File: src/rtl/imem_fetch_ctrl.sv
// Fetch-stage front end: owns the PC, issues one outstanding instruction-memory read at a time,
// and forwards returned words into the instruction queue, with a one-entry hold buffer and branch squash.
module imem_fetch_ctrl #(
   parameter logic [31:0] RESET_PC = 32'h6000_0000
) (
   input  logic        clk,
   input  logic        rst,
   output logic [31:0] imem_addr,
   output logic [3:0]  imem_rmask,
   input  logic        imem_resp,
   input  logic [31:0] imem_rdata,
   input  logic        full,
   input  logic        branch,
   input  logic [31:0] br_pc,
   output logic        enq,
   output logic [31:0] if_inst,
   output logic [31:0] if_pc,
   output logic [31:0] if_pc_next,
   output logic [1:0]  state_dbg
);

   // Handshakes: a read is requested while imem_rmask==4'hF and imem_addr stays fixed until the
   // cycle imem_resp is high; enq is a push that is only raised when full==0 and branch==0.
   typedef enum logic [1:0] {IDLE, REQ, HOLD, FLUSH} state_t;

   state_t      state, state_n;
   logic [31:0] pc, pc_n;
   logic [31:0] req_addr, req_addr_n;
   logic [31:0] hold_inst, hold_inst_n;
   logic [31:0] br_target;
   logic [31:0] req_inc;

   assign br_target = {br_pc[31:2], 2'b00};
   assign req_inc   = req_addr + 32'd4;
   assign imem_addr = req_addr;
   assign state_dbg = state;

   always_ff @(posedge clk or negedge rst) begin
      if (!rst) begin
         state     <= IDLE;
         pc        <= RESET_PC;
         req_addr  <= RESET_PC;
         hold_inst <= 32'd0;
      end else begin
         state     <= state_n;
         pc        <= pc_n;
         req_addr  <= req_addr_n;
         hold_inst <= hold_inst_n;
      end
   end

   always_comb begin
      state_n     = state;
      pc_n        = pc;
      req_addr_n  = req_addr;
      hold_inst_n = hold_inst;
      imem_rmask  = 4'h0;
      enq         = 1'b0;
      if_inst     = 32'd0;
      if_pc       = 32'd0;
      if_pc_next  = 32'd0;
      case (state)
         IDLE: begin
            state_n = REQ;
            if (branch) begin
               pc_n       = br_target;
               req_addr_n = br_target;
            end else begin
               req_addr_n = pc;
            end
         end
         REQ: begin
            imem_rmask = 4'hF;
            if (branch) begin
               pc_n = br_target;
               // Without a response the old read is still in flight and must be drained first.
               if (imem_resp) req_addr_n = br_target;
               else           state_n    = FLUSH;
            end else if (imem_resp) begin
               pc_n = req_inc;
               if (full) begin
                  hold_inst_n = imem_rdata;
                  state_n     = HOLD;
               end else begin
                  enq        = 1'b1;
                  if_inst    = imem_rdata;
                  if_pc      = req_addr;
                  if_pc_next = req_inc;
                  req_addr_n = req_inc;
               end
            end
         end
         HOLD: begin
            if (branch) begin
               pc_n       = br_target;
               req_addr_n = br_target;
               state_n    = REQ;
            end else if (!full) begin
               enq        = 1'b1;
               if_inst    = hold_inst;
               if_pc      = pc - 32'd4;
               if_pc_next = pc;
               req_addr_n = pc;
               state_n    = REQ;
            end
         end
         FLUSH: begin
            imem_rmask = 4'hF;
            if (branch) pc_n = br_target;
            if (imem_resp) begin
               req_addr_n = branch ? br_target : pc;
               state_n    = REQ;
            end
         end
         default: state_n = IDLE;
      endcase
   end

endmodule

File: config.mk
export PLATFORM = asap7
export DESIGN_NAME = imem_fetch_ctrl
export DESIGN_NICKNAME = d
export VERILOG_FILES = /design/src/rtl/imem_fetch_ctrl.sv
export SDC_FILE = /design/constraint.sdc
export NUM_CORES = 1
export LEC_CHECK = 0
export BUFFER_PORTS_ARGS = -buffer_cell BUFx2_ASAP7_75t_R
export CORE_MARGIN = 1.5
export CORE_UTILIZATION = 35
export CORNER = BC
export CTS_CLUSTER_SIZE = 40
export DETAILED_ROUTE_END_ITERATION = 8
export PLACE_DENSITY = 0.61
export SYNTH_ARGS = -nofsm -noshare
export SYNTH_HDL_FRONTEND = slang
export SYNTH_SLANG_ARGS = --single-unit
File: constraint.sdc
# times in ps, capacitances in fF
create_clock -name clk -period 580 [get_ports clk]
set_input_delay 58 -clock clk [delete_from_list [all_inputs] [get_ports clk]]
set_output_delay 58 -clock clk [all_outputs]
set_load 1 [all_outputs]
# Word level (Yosys, flattened, before mapping)
# Cells that the tools add are included.
# word_totals
ff_bits	98
output_inout_bits	135
wordCells	67
in_bits	69
# classes
muxes	44
reduce_logical	6
eq_ne	10
n_bitwise	1
addsub	2
# ops
cell	n
32-bit 2-to-1 mux	25
32-bit case mux with 2 select lines	4
32-bit case mux with 4 select lines	1
32-bit by 3-bit adder with 32-bit output (second input constant)	1
32-bit by 3-bit subtractor with 32-bit output (second input constant)	1
3-bit inequality test (second input constant)	5
2-bit 2-to-1 mux	7
2-bit case mux with 4 select lines	1
4-bit AND reduction	2
5-bit AND reduction	1
2-bit == test (second input constant)	2
1-bit 2-to-1 mux	4
4-bit 2-to-1 mux	1
2-bit inequality test (second input constant)	2
3-bit OR reduction	1
2-bit by 1-bit == test with 1-bit output (second input constant)	1
2-bit zero test	1
1-bit case mux with 2 select lines	1
2-bit OR reduction	1
1-bit NOT	1

# Longest topological paths before layout
# Gate-level depths: netlist of the first run.
# depth
depth_word	5
ltp_mapped	8
mapped_depth_nobuf	5

# Least setup slack after synthesis of the first run
# Ideal clock, no wire load.
# synth_path
path_type	in2out
startpoint	in imem_resp
endpoint	out if_pc_next[0]
path_stages	7
n_path_buf	4
arrival_ps	218.0
slack_ps	304.0
path_cell_list	BUFx2 -> INVx1 -> OR3x1 -> BUFx2 -> BUFx2 -> OAI22x1 -> BUFx2
# synth_via
elab_chain_len	3
# synth_lines
item	line	rtl
start, declared	10	input logic imem_resp,
32-bit 2-to-1 mux	79	end else if (imem_resp) begin
32-bit 2-to-1 mux	74	if (branch) begin
32-bit case mux with 2 select lines	62	case (state)
end, declared	18	output logic [31:0] if_pc_next,
# Every way passes these cells.

# Final worst setup path of the first run
# layout_path
startpoint	reg state[1], in the netlist state_dbg[1]
endpoint	out if_pc_next[25]
# layout_via
elab_chain_len	2
# layout_lines
item	line	rtl
start, declared	26	state_t state, state_n;
start signal, assigned	45	state <= state_n;
2-bit == test / 2-bit by 1-bit == test with 1-bit output (equally long branches)	62	
32-bit case mux with 2 select lines *	62	
# Every way passes the cells marked *; elsewhere a longest branch is shown, timed or not.

==> results.toml, run 1 <==
[synthesis]
synth_area_leaders = "DFFASRHQNx1 34%, AO32x1 8.4%, AO21x1 6.9%, BUFx2 5.5%, XNOR2x2 5.4%"
async_flop_share = 1.000
yosysWarnings = 1
synth_cell_types = 34
ys_ff_latch = 98
ys.flop_type = "DFFASRHQNx1"
avgSynthCellArea_um2 = 0.1302
syn_inst = 840
ys_seq_area_frac = 0.3397
synthTopCellsByCount = "98 x DFFASRHQNx1, 98 x INVx1, 86 x AO21x1"
netlist.area_leader.share = 0.3397
syn_area_um2 = 109.4
netlist.top_cell.by_area = "DFFASRHQNx1"

[worst_setup_path]
path_max_fanout = 59
cp_slowest_cell = "OA22x2"
cp_slowest_stage_delay_ps = 72
timing.rr.end = "hold_inst[4]"
cp_cell_sequence = "INVx1, OA31x2, OA22x2, BUFx6f, AO32x1, BUFx2"
worstPathArrival_ps = 409
r2r_slack_ps = 187
reg2reg_from = "state_dbg[0]"
crit_family = "compound AO/OA/AOI/OAI gates"
crit_start = "state_dbg[1]"
required_ps = 522
reg2reg_depth = 5
path_buf_inv = 3
worst-path-stages = 6
end_kind = "output port"
cp-start-kind = "flip-flop"
worstSetupPathType = "flip-flop to output port"

[worst_hold_path]
hp-class = "input port to flip-flop"
worstHoldStart = "imem_rdata[15]"
min_to = "hold_inst[15]"
hold_depth = 2

[sta]
period_needed_ps = 466.8
skew_ps = 6.209
fin_crit_sh = 0.8048
worst_pin_slew_ps = 234.8
setup-violations-final = 0
fin_setup_tns_ps = 0
slew_viol_final = 0
rsz0062_at_grt = "no"
slew_headroom = 0.2662
finalHoldViolCount = 0
max_freq_mhz = 2142

[clock_tree]
cts_tree = "built"
cts_max_level = 3
clk_latency_ps = 54
cts_root_buf = "BUFx4"
cts_hold_buffers = 0
cts_resized = 0
numCtsBuffers = 9
cts.sinks = 98
clockBufferDepth = 2
cts_setup_buffers = 0
path_clk_slew_ps = 27

[power_and_ir_drop]
p_per_area_mw_per_mm2 = 7170
power_leakage_uw = 0.06438
p_int_uw = 542.8
switching_share = 0.4072
p_sw_uw = 372.9
clkPwrFrac = 0.163
p_seq_frac = 0.419
share_comb_of_total_power = 0.418
ir_drop_mv = 1.382

[routing]
wire_per_inst_um = 2.789
dr.pass1.iters = 4
vias = 9655
drc = 0
via_per_inst = 8.039
drt_wl_total_um = 3349
ant_nets = 0
drt-initial-drc-count = 243

[place]
hpwl_um = 2308
placed_cell_area_um2 = 125.9
port_buffers = 201
gp_congestion = 0.5616

[floorplan]
core-area_um2 = 309.9
die_y_um = 20.68
num_rows = 65
start_util = 0.3529
ios = 204
die_w_um = 20.68
die_area_um2 = 427.5

[cells_and_area]
area_delta_synth_final_pct = 16.77
final_nets = 1135
postLayoutCellArea_um2 = 127.7
final_util = 0.4121
fillCellCount = 1659
drive_above_1_share = 0.3417
diodes = 0

[grt]
grt_first_pass_wirelength_um = 4920
grt_max_degree = 86
grt_usage = 0.09103
grt_overflow_total = 0
grt_pass1_vias = 8345

[run_status]
status = "finished clean"

[run]
maxCapViolCount = 0
==> registers in the layout (all words and copies together) (netlist names) <==
register and count:
pc 32, imem_addr 32, hold_inst 32, state_dbg 2
==> worst reg2reg max path, stage by stage (launching register included) <==
cell and delay (ps):
DFFASRHQNx1 90, INVx1 73, NAND2x1 61, NOR2x2 86
NOR2x1 54, AO21x1 17
==> power groups by stage <==
stage | Clock [uW] | Combinational [uW] | Sequential (uW)
after global routing | 160 | 400 | 388
after CTS | 153 | 382 | 383
after floorplan | 0 | 331 | 359
after detailed placement | 0 | 380 | 389
after global placement | 0 | 379 | 389
final | 150 | 383 | 383
==> cells in the final DEF (no fill, tap or decap), types with 15 or more instances in the layout <==
cell and count:
AO21x1 86, AND2x2 20, OA21x2 29, OR3x1 22, XNOR2x2 37, AND3x1 26, DFFASRHQNx1 98, AOI21x1 15
OA211x2 21, TIEHIx1 98, NAND2x1 20, AO32x1 79, NOR2x1 47, BUFx2 201, OR2x2 19, INVx1 98
OAI22x1 32, AND4x1 16
==> through the flow <==
stage | instances | worst slack, ps | hold slack, ps | power (uW)
finish | 1201 | 113.2 | 15.93 | 915.7
global route | 1201 | 101.7 | 11.45 | 948.2
CTS | 1201 | 123.4 | 13.67 | 917.0
detailed placement | 1185 | 182.5 | 42.52 | 769.3
global placement | 1185 | 183.4 | 42.21 | 767.4
floorplan | 937 | 304.0 | 32.21 | 689.6
==> cell families (layout without fill, tap and decap cells) <==
kind of cell	after synthesis	in the layout	share of synthesized area
other cells	1	98	0.0003999
xor+xnor	38	38	0.05573
buf+inv	188	322	0.1032
compound gates	314	314	0.3277
simple gates	201	201	0.1733
flops	98	98	0.3397
==> metal layers <==
layer | global-route usage | wire length, um | part of all wire | vias to the layer above
M1 | - | - | - | 3405
M2 | 0.2122 | 1255 | 0.37 | 5406
M3 | 0.1782 | 1581 | 0.47 | 699
M4 | 0.03202 | 386 | 0.12 | 145
M5 | 0.02196 | 125 | 0.037 | 0
M6 | 0 | 0 | 0 | 0
M7 | 0 | 0 | 0 | -
==> worst max-delay path by stage <==
| stage | slack (ps) | end |
|---|---|---|
| 3_5_place_dp | 183 | if_pc_next[24] |
| 3_3_place_gp | 183 | if_pc_next[6] |
| 2_1_floorplan | 304 | if_pc_next[0] |
| 5_1_grt | 102 | if_pc_next[28] |
| 4_1_cts | 123 | if_pc_next[24] |
| 6_report | 113 | if_pc_next[25] |
==> area by class of cell <==
cell class,count,area [um^2],area share
repair buffers,208,15.38,0.1204
multi-input cells,553,60.96,0.4773
tie cells,98,4.287,0.03357
well taps,130,3.791,0.02968
inverters,98,4.287,0.03357
clock buffers,9,0.9185,0.007193
flip-flops and latches,98,37.15,0.2909
clock inverters,7,0.9331,0.007307
Note: power is estimated with default switching activity, not from simulation.
==> run 2: changes to the inputs <==
--- a/config.mk
+++ b/config.mk
@@ -5,6 +5,7 @@
 export SDC_FILE = /design/constraint.sdc
 export NUM_CORES = 1
 export LEC_CHECK = 0
+export ABC_AREA = 1
 export BUFFER_PORTS_ARGS = -buffer_cell BUFx2_ASAP7_75t_R
 export CORE_MARGIN = 1.5
 export CORE_UTILIZATION = 35
==> constraint.sdc (replaced) <==
# times in ps, capacitances in fF
create_clock -name clk -period 470 [get_ports clk]
set_input_delay 47 -clock clk [delete_from_list [all_inputs] [get_ports clk]]
set_output_delay 47 -clock clk [all_outputs]
set_load 1 [all_outputs]
==> run 2 against run 1 <==
Net effect: cell count up 13%; via count increased by 3.4%; synthesized cell count increased by 14%; core utilization increased by 0.54 points; critical path type unchanged; clock power increased by 23%; sequential power grew 83%; clock-buffer cell count increased by 2; combinational power rose by 150%; sequential cell count is the same; design area increased by 8.3%; global-route usage decreased by 0.13 points.
==> results.toml, run 2 <==
[sta]
fin_setup_tns_ps = 0
skew_ps = 5.057
fin_crit_sh = 0.8214
slew_viol_final = 0
rsz0062_at_grt = "no"
max_freq_mhz = 2590
slew_headroom = 0.4403
setup-violations-final = 0
finalHoldViolCount = 0
period_needed_ps = 386.1
worst_pin_slew_ps = 179.1

[routing]
wl_m4_um = 379
wl_m2_um = 1332
vias = 9983
ant_nets = 0
drc = 0
wire_per_inst_um = 2.568
drt-initial-drc-count = 150
via_per_inst = 7.384
drt_wl_total_um = 3472
dr.pass1.iters = 4
wl_m3_um = 1608

[floorplan]
core-area_um2 = 331.2
die_area_um2 = 455.8
num_rows = 67
die_y_um = 21.35
die_w_um = 21.35
ios = 204
start_util = 0.3559

[place]
port_buffers = 201
placed_cell_area_um2 = 136.4
gp_congestion = 0.5933
dp_cells = 1336
hpwl_um = 2651

[clock_tree]
path_clk_slew_ps = 23
cts.sinks = 98
cts_resized = 0
cts_tree = "built"
clockBufferDepth = 2
clk_latency_ps = 52
cts_hold_buffers = 0
cts_setup_buffers = 0
cts_root_buf = "BUFx4"
numCtsBuffers = 9
cts_max_level = 3

[synthesis]
syn_area_um2 = 117.9
ys.flop_type = "DFFASRHQNx1"
yosysWarnings = 1
async_flop_share = 1.000
ys_seq_area_frac = 0.3152
yosysMostFrequentCell = "NOR2x1"
avgSynthCellArea_um2 = 0.1231
netlist.top_cell.by_area = "DFFASRHQNx1"
ys_ff_latch = 98
netlist.area_leader.share = 0.3152
syn_inst = 957
synth_area_leaders = "DFFASRHQNx1 32%, NOR2x1 11%, AOI21x1 7.9%, NAND2x1 6.2%, AO21x1 5.6%"
synthTopCellsByCount = "146 x NOR2x1, 114 x INVx1, 98 x DFFASRHQNx1"
synth_cell_types = 37

[worst_setup_path]
cp-start-kind = "flip-flop"
required_ps = 423
path_max_fanout = 42
cp_slowest_stage_delay_ps = 62
worstSetupPathType = "flip-flop to output port"
worstPathArrival_ps = 339
crit_top_cell = "NOR2x2"
cp_cell_sequence = "INVx3, NOR2x2, NAND2x2, NOR2x2, INVx2, NOR2x1, AO21x1, OR2x2, BUFx2"
end_kind = "output port"
cp_slowest_cell = "DFFASRHQNx1"

[grt]
grt_usage = 0.08970
grt_pass1_vias = 8706
grt_overflow_total = 0
grt_first_pass_wirelength_um = 5082
grt_max_degree = 70

[cells_and_area]
final_util = 0.4175
final_common_cell = "BUFx2"
mostFrequentLayoutCells = "202 x BUFx2, 146 x NOR2x1, 114 x INVx1, 98 x DFFASRHQNx1, 98 x TIEHIx1"
postLayoutCellArea_um2 = 138.3
area_delta_synth_final_pct = 17.32
diodes = 0
stdcell_count = 1352
drive_above_1_share = 0.2989
final_nets = 1282

[power_and_ir_drop]
ir_drop_mv = 2.991
power_leakage_uw = 0.07328
totalPowerFinal_uw = 1836
p_per_area_mw_per_mm2 = 13280

[run_status]
status = "finished clean"

[worst_hold_path]
hp-class = "input port to async pin"

[run]
maxCapViolCount = 0
## run 2: cell types whose count changed after synthesis, moves of 17 or more
cell,change
OR3x1,-21
OA21x2,-17
XNOR2x2,-35
AOI21x1,+65
BUFx3,+21
NAND2x1,+64
AO32x1,-35
OA211x2,-18
OAI22x1,-27
AND2x2,+32
XOR2x2,+26
NOR2x1,+98
AO22x1,+19
BUFx2,-47
## run 2: cells by family (layout without fill, tap and decap cells)
group,after synthesis,in the layout,share of synthesized area
buf+inv,188,352,0.09464
flops,98,98,0.3152
compound gates,265,265,0.2497
simple gates,376,376,0.3006
other cells,1,98,0.0003711
xor+xnor,29,29,0.03947
## run 2: final timing paths
check	start	end	slack (ps)	cells after the start
hold reg to reg	pc[31]	pc[31]	52	3
setup / recovery	state_dbg[0]	if_pc[8]	84	9
min in group clk	imem_rdata[9]	hold_inst[9]	7	2
setup reg to reg	state_dbg[0]	pc[9]	203	7
max in group asynchronous	rst	pc[14]	366	2
hold / removal	rst	hold_inst[11]	3	1
## run 2: power by group
part	internal (uW)	leakage, uW	switching (uW)
clock network	65.7	0.00122	120
registers	512	0.0115	189
logic	410	0.0606	541
## run 2: area by class of cell
cell class	count	area, um^2
clock buffers	11	1.166
clock inverters	5	0.6561
fillers	1784	192.9
inverters	122	5.482
multi-input cells	670	69.59
flip-flops and latches	98	37.15
well taps	134	3.907
tie cells	98	4.287
repair buffers	214	16.02
## run 2: critical path, delay by kind of cell, from the launching register on
family,cells,cell delay (ps)
compound gates,1,18
buf+inv,3,90
flops,1,62
simple gates,5,107
## run 2: metal layers
layer	vias to the layer above	GRT usage
M7	-	0
M6	2	0
M5	2	0.02570
M4	138	0.02636
M3	669	0.1745
M2	5582	0.2113
M1	3590	-
## run 2: per-stage QoR
step | setup WS [ps] | hold slack, ps
4_1_cts | 80.50 | 4.407
6_report | 83.93 | 2.736
5_1_grt | 68.14 | 2.814
3_5_place_dp | 101.2 | 51.03
2_1_floorplan | 226.0 | 21.21
3_3_place_gp | 102.6 | 50.93
==> run 3: changes to the inputs <==
--- a/config.mk
+++ b/config.mk
@@ -12,7 +12,7 @@
 export CORNER = BC
 export CTS_CLUSTER_SIZE = 40
 export DETAILED_ROUTE_END_ITERATION = 8
-export PLACE_DENSITY = 0.61
+export PLACE_DENSITY = 0.63
 export SYNTH_ARGS = -nofsm -noshare
 export SYNTH_HDL_FRONTEND = slang
 export SYNTH_SLANG_ARGS = --single-unit
==> constraint.sdc (replaced) <==
# times in ps, capacitances in fF
create_clock -name clk -period 310 [get_ports clk]
set_input_delay 31 -clock clk [delete_from_list [all_inputs] [get_ports clk]]
set_output_delay 31 -clock clk [all_outputs]
set_load 1 [all_outputs]
==> run 3 against run 2 <==
Net effect: via count rose by 1.7%; non-clock buffer count rose by 61; critical endpoint is now if_pc_next[28]; critical path type unchanged; clock skew rose by 1.2 ps; largest power group unchanged.
==> results.toml, run 3 (synthesized netlist as in run 2, its figures left out) <==
[routing]
drc = 0
dr.pass1.iters = 4
drt-initial-drc-count = 168
ant_nets = 0
via_per_inst = 7.187
wl_m4_um = 430
vias = 10160
wl_m2_um = 1301
drt_wl_total_um = 3568
wl_m3_um = 1666
wire_per_inst_um = 2.525

[power_and_ir_drop]
power_leakage_uw = 0.07684
ir_drop_mv = 3.832
totalPowerFinal_uw = 2839
p_per_area_mw_per_mm2 = 19820

[sta]
max_freq_mhz = 3322
slew_viol_final = 0
setup-violations-final = 0
rsz0062_at_grt = "no"
slew_headroom = 0.4527
fin_crit_sh = 0.9709
period_needed_ps = 301.0
finalHoldViolCount = 0
holdWs_ps = 2.777
worst_pin_slew_ps = 175.1
skew_ps = 6.239
fin_setup_tns_ps = 0

[worst_hold_path]
worstHoldStart = "imem_rdata[30]"
hold_depth = 3
hp-class = "input port to flip-flop"
min_to = "hold_inst[30]"

[place]
dp_cells = 1343
hpwl_um = 2704
port_buffers = 201
gp_congestion = 0.5977

[floorplan]
ios = 204
core-area_um2 = 331.2
die_w_um = 21.35
num_rows = 67
die_area_um2 = 455.8
die_y_um = 21.35
start_util = 0.3559

[clock_tree]
cts_root_buf = "BUFx4"
numCtsBuffers = 9
cts_tree = "built"
cts.sinks = 98
path_clk_slew_ps = 24
clk_latency_ps = 55
cts_max_level = 3
clockBufferDepth = 2

[cells_and_area]
seqCellArea_um2 = 37.15
final_nets = 1343
diodes = 0
multi_input_comb_area_um2 = 69.65
mostFrequentLayoutCells = "248 x BUFx2, 146 x NOR2x1, 114 x INVx1, 98 x DFFASRHQNx1, 98 x TIEHIx1"
fillCellCount = 1828
stdcell_count = 1413
area_delta_synth_final_pct = 21.51
final_common_cell = "BUFx2"
drive_above_1_share = 0.3323

[worst_setup_path]
reg2reg_depth = 8
required_ps = 279
end_kind = "output port"
path_max_fanout = 7
worstSetupPathType = "flip-flop to output port"
cp-start-kind = "flip-flop"
worstPathArrival_ps = 270
timing.rr.end = "imem_addr[28]"
r2r_slack_ps = 84
reg2reg_from = "imem_addr[3]"

[grt]
grt_overflow_total = 0
grt_pass1_vias = 9149
grt_usage = 0.09175
grt_first_pass_wirelength_um = 5241
grt_max_degree = 51

[run_status]
status = "finished clean"

[run]
maxCapViolCount = 0
run 3: cell types whose count changed in the layout (fill, tap and decap cells not counted), sizes merged:
| cell | before | now |
|---|---|---|
| BUF | 225 | 285 |
| INV | 126 | 127 |
run 3: per-layer routing:
layer | vias to the layer above | global-route usage | part of all wire
M3 | 747 | 0.1795 | 0.47
M2 | 5542 | 0.2109 | 0.36
M1 | 3712 | - | -
M6 | 2 | 0 | 0
M4 | 150 | 0.02899 | 0.12
M7 | - | 0 | 0
M5 | 2 | 0.02825 | 0.048
run 3: per-stage QoR:
stage                 util  setup slack [ps]  cell area, um^2
floorplan                -             82.04            122.1
global placement    0.4142             55.75            137.2
detailed placement  0.4142             55.66            137.2
CTS                 0.4277             1.490            141.6
global route        0.4324            0.3931            143.2
finish              0.4324             9.011            143.2
run 3: timing repair:
item                                   CTS  global route
hold buffers                            33            14
gates cloned                             0             0
setup endpoints to repair                3            16
resized for setup                        0             3
setup buffers                            2             5
endpoints found under the hold margin   35            14
run 3: area by class of cell:
class / instances / area share
tap: 134 / 0.02729
clock buffer: 10 / 0.007636
inverter: 122 / 0.03828
timing repair buffer: 275 / 0.1455
tie: 98 / 0.02993
sequential: 98 / 0.2594
multi-input combinational: 670 / 0.4864
clock inverter: 6 / 0.005600
run 3: worst max-delay path by stage:
stage | depth (start not counted) | to | start | slack [ps]
floorplan | 8 | if_pc_next[0] | state_dbg[0] | 82
global placement | 9 | if_pc[14] | state_dbg[0] | 56
detailed placement | 9 | if_pc[14] | state_dbg[0] | 56
CTS | 10 | if_pc[23] | pc[3] | 1
global route | 8 | if_pc_next[30] | imem_addr[3] | 0.4
finish | 8 | if_pc_next[28] | imem_addr[3] | 9
run 3: report_power, final:
| part | leakage, uW | internal, uW | switching (uW) |
|---|---|---|---|
| sequential | 0.0115 | 776 | 276 |
| combinational | 0.0641 | 649 | 848 |
| clock | 0.00130 | 99.9 | 190 |
| total | 0.0768 | 1530 | 1310 |
run 3: critical path, cell delays in order (launching register included):
cell	delay, ps
DFFASRHQNx1	60
NOR2x2	18
NAND2x2	20
NOR2x2	27
NAND2x2	19
NOR2x2	13
XOR2x2	28
AO21x1	13
BUFx2	13
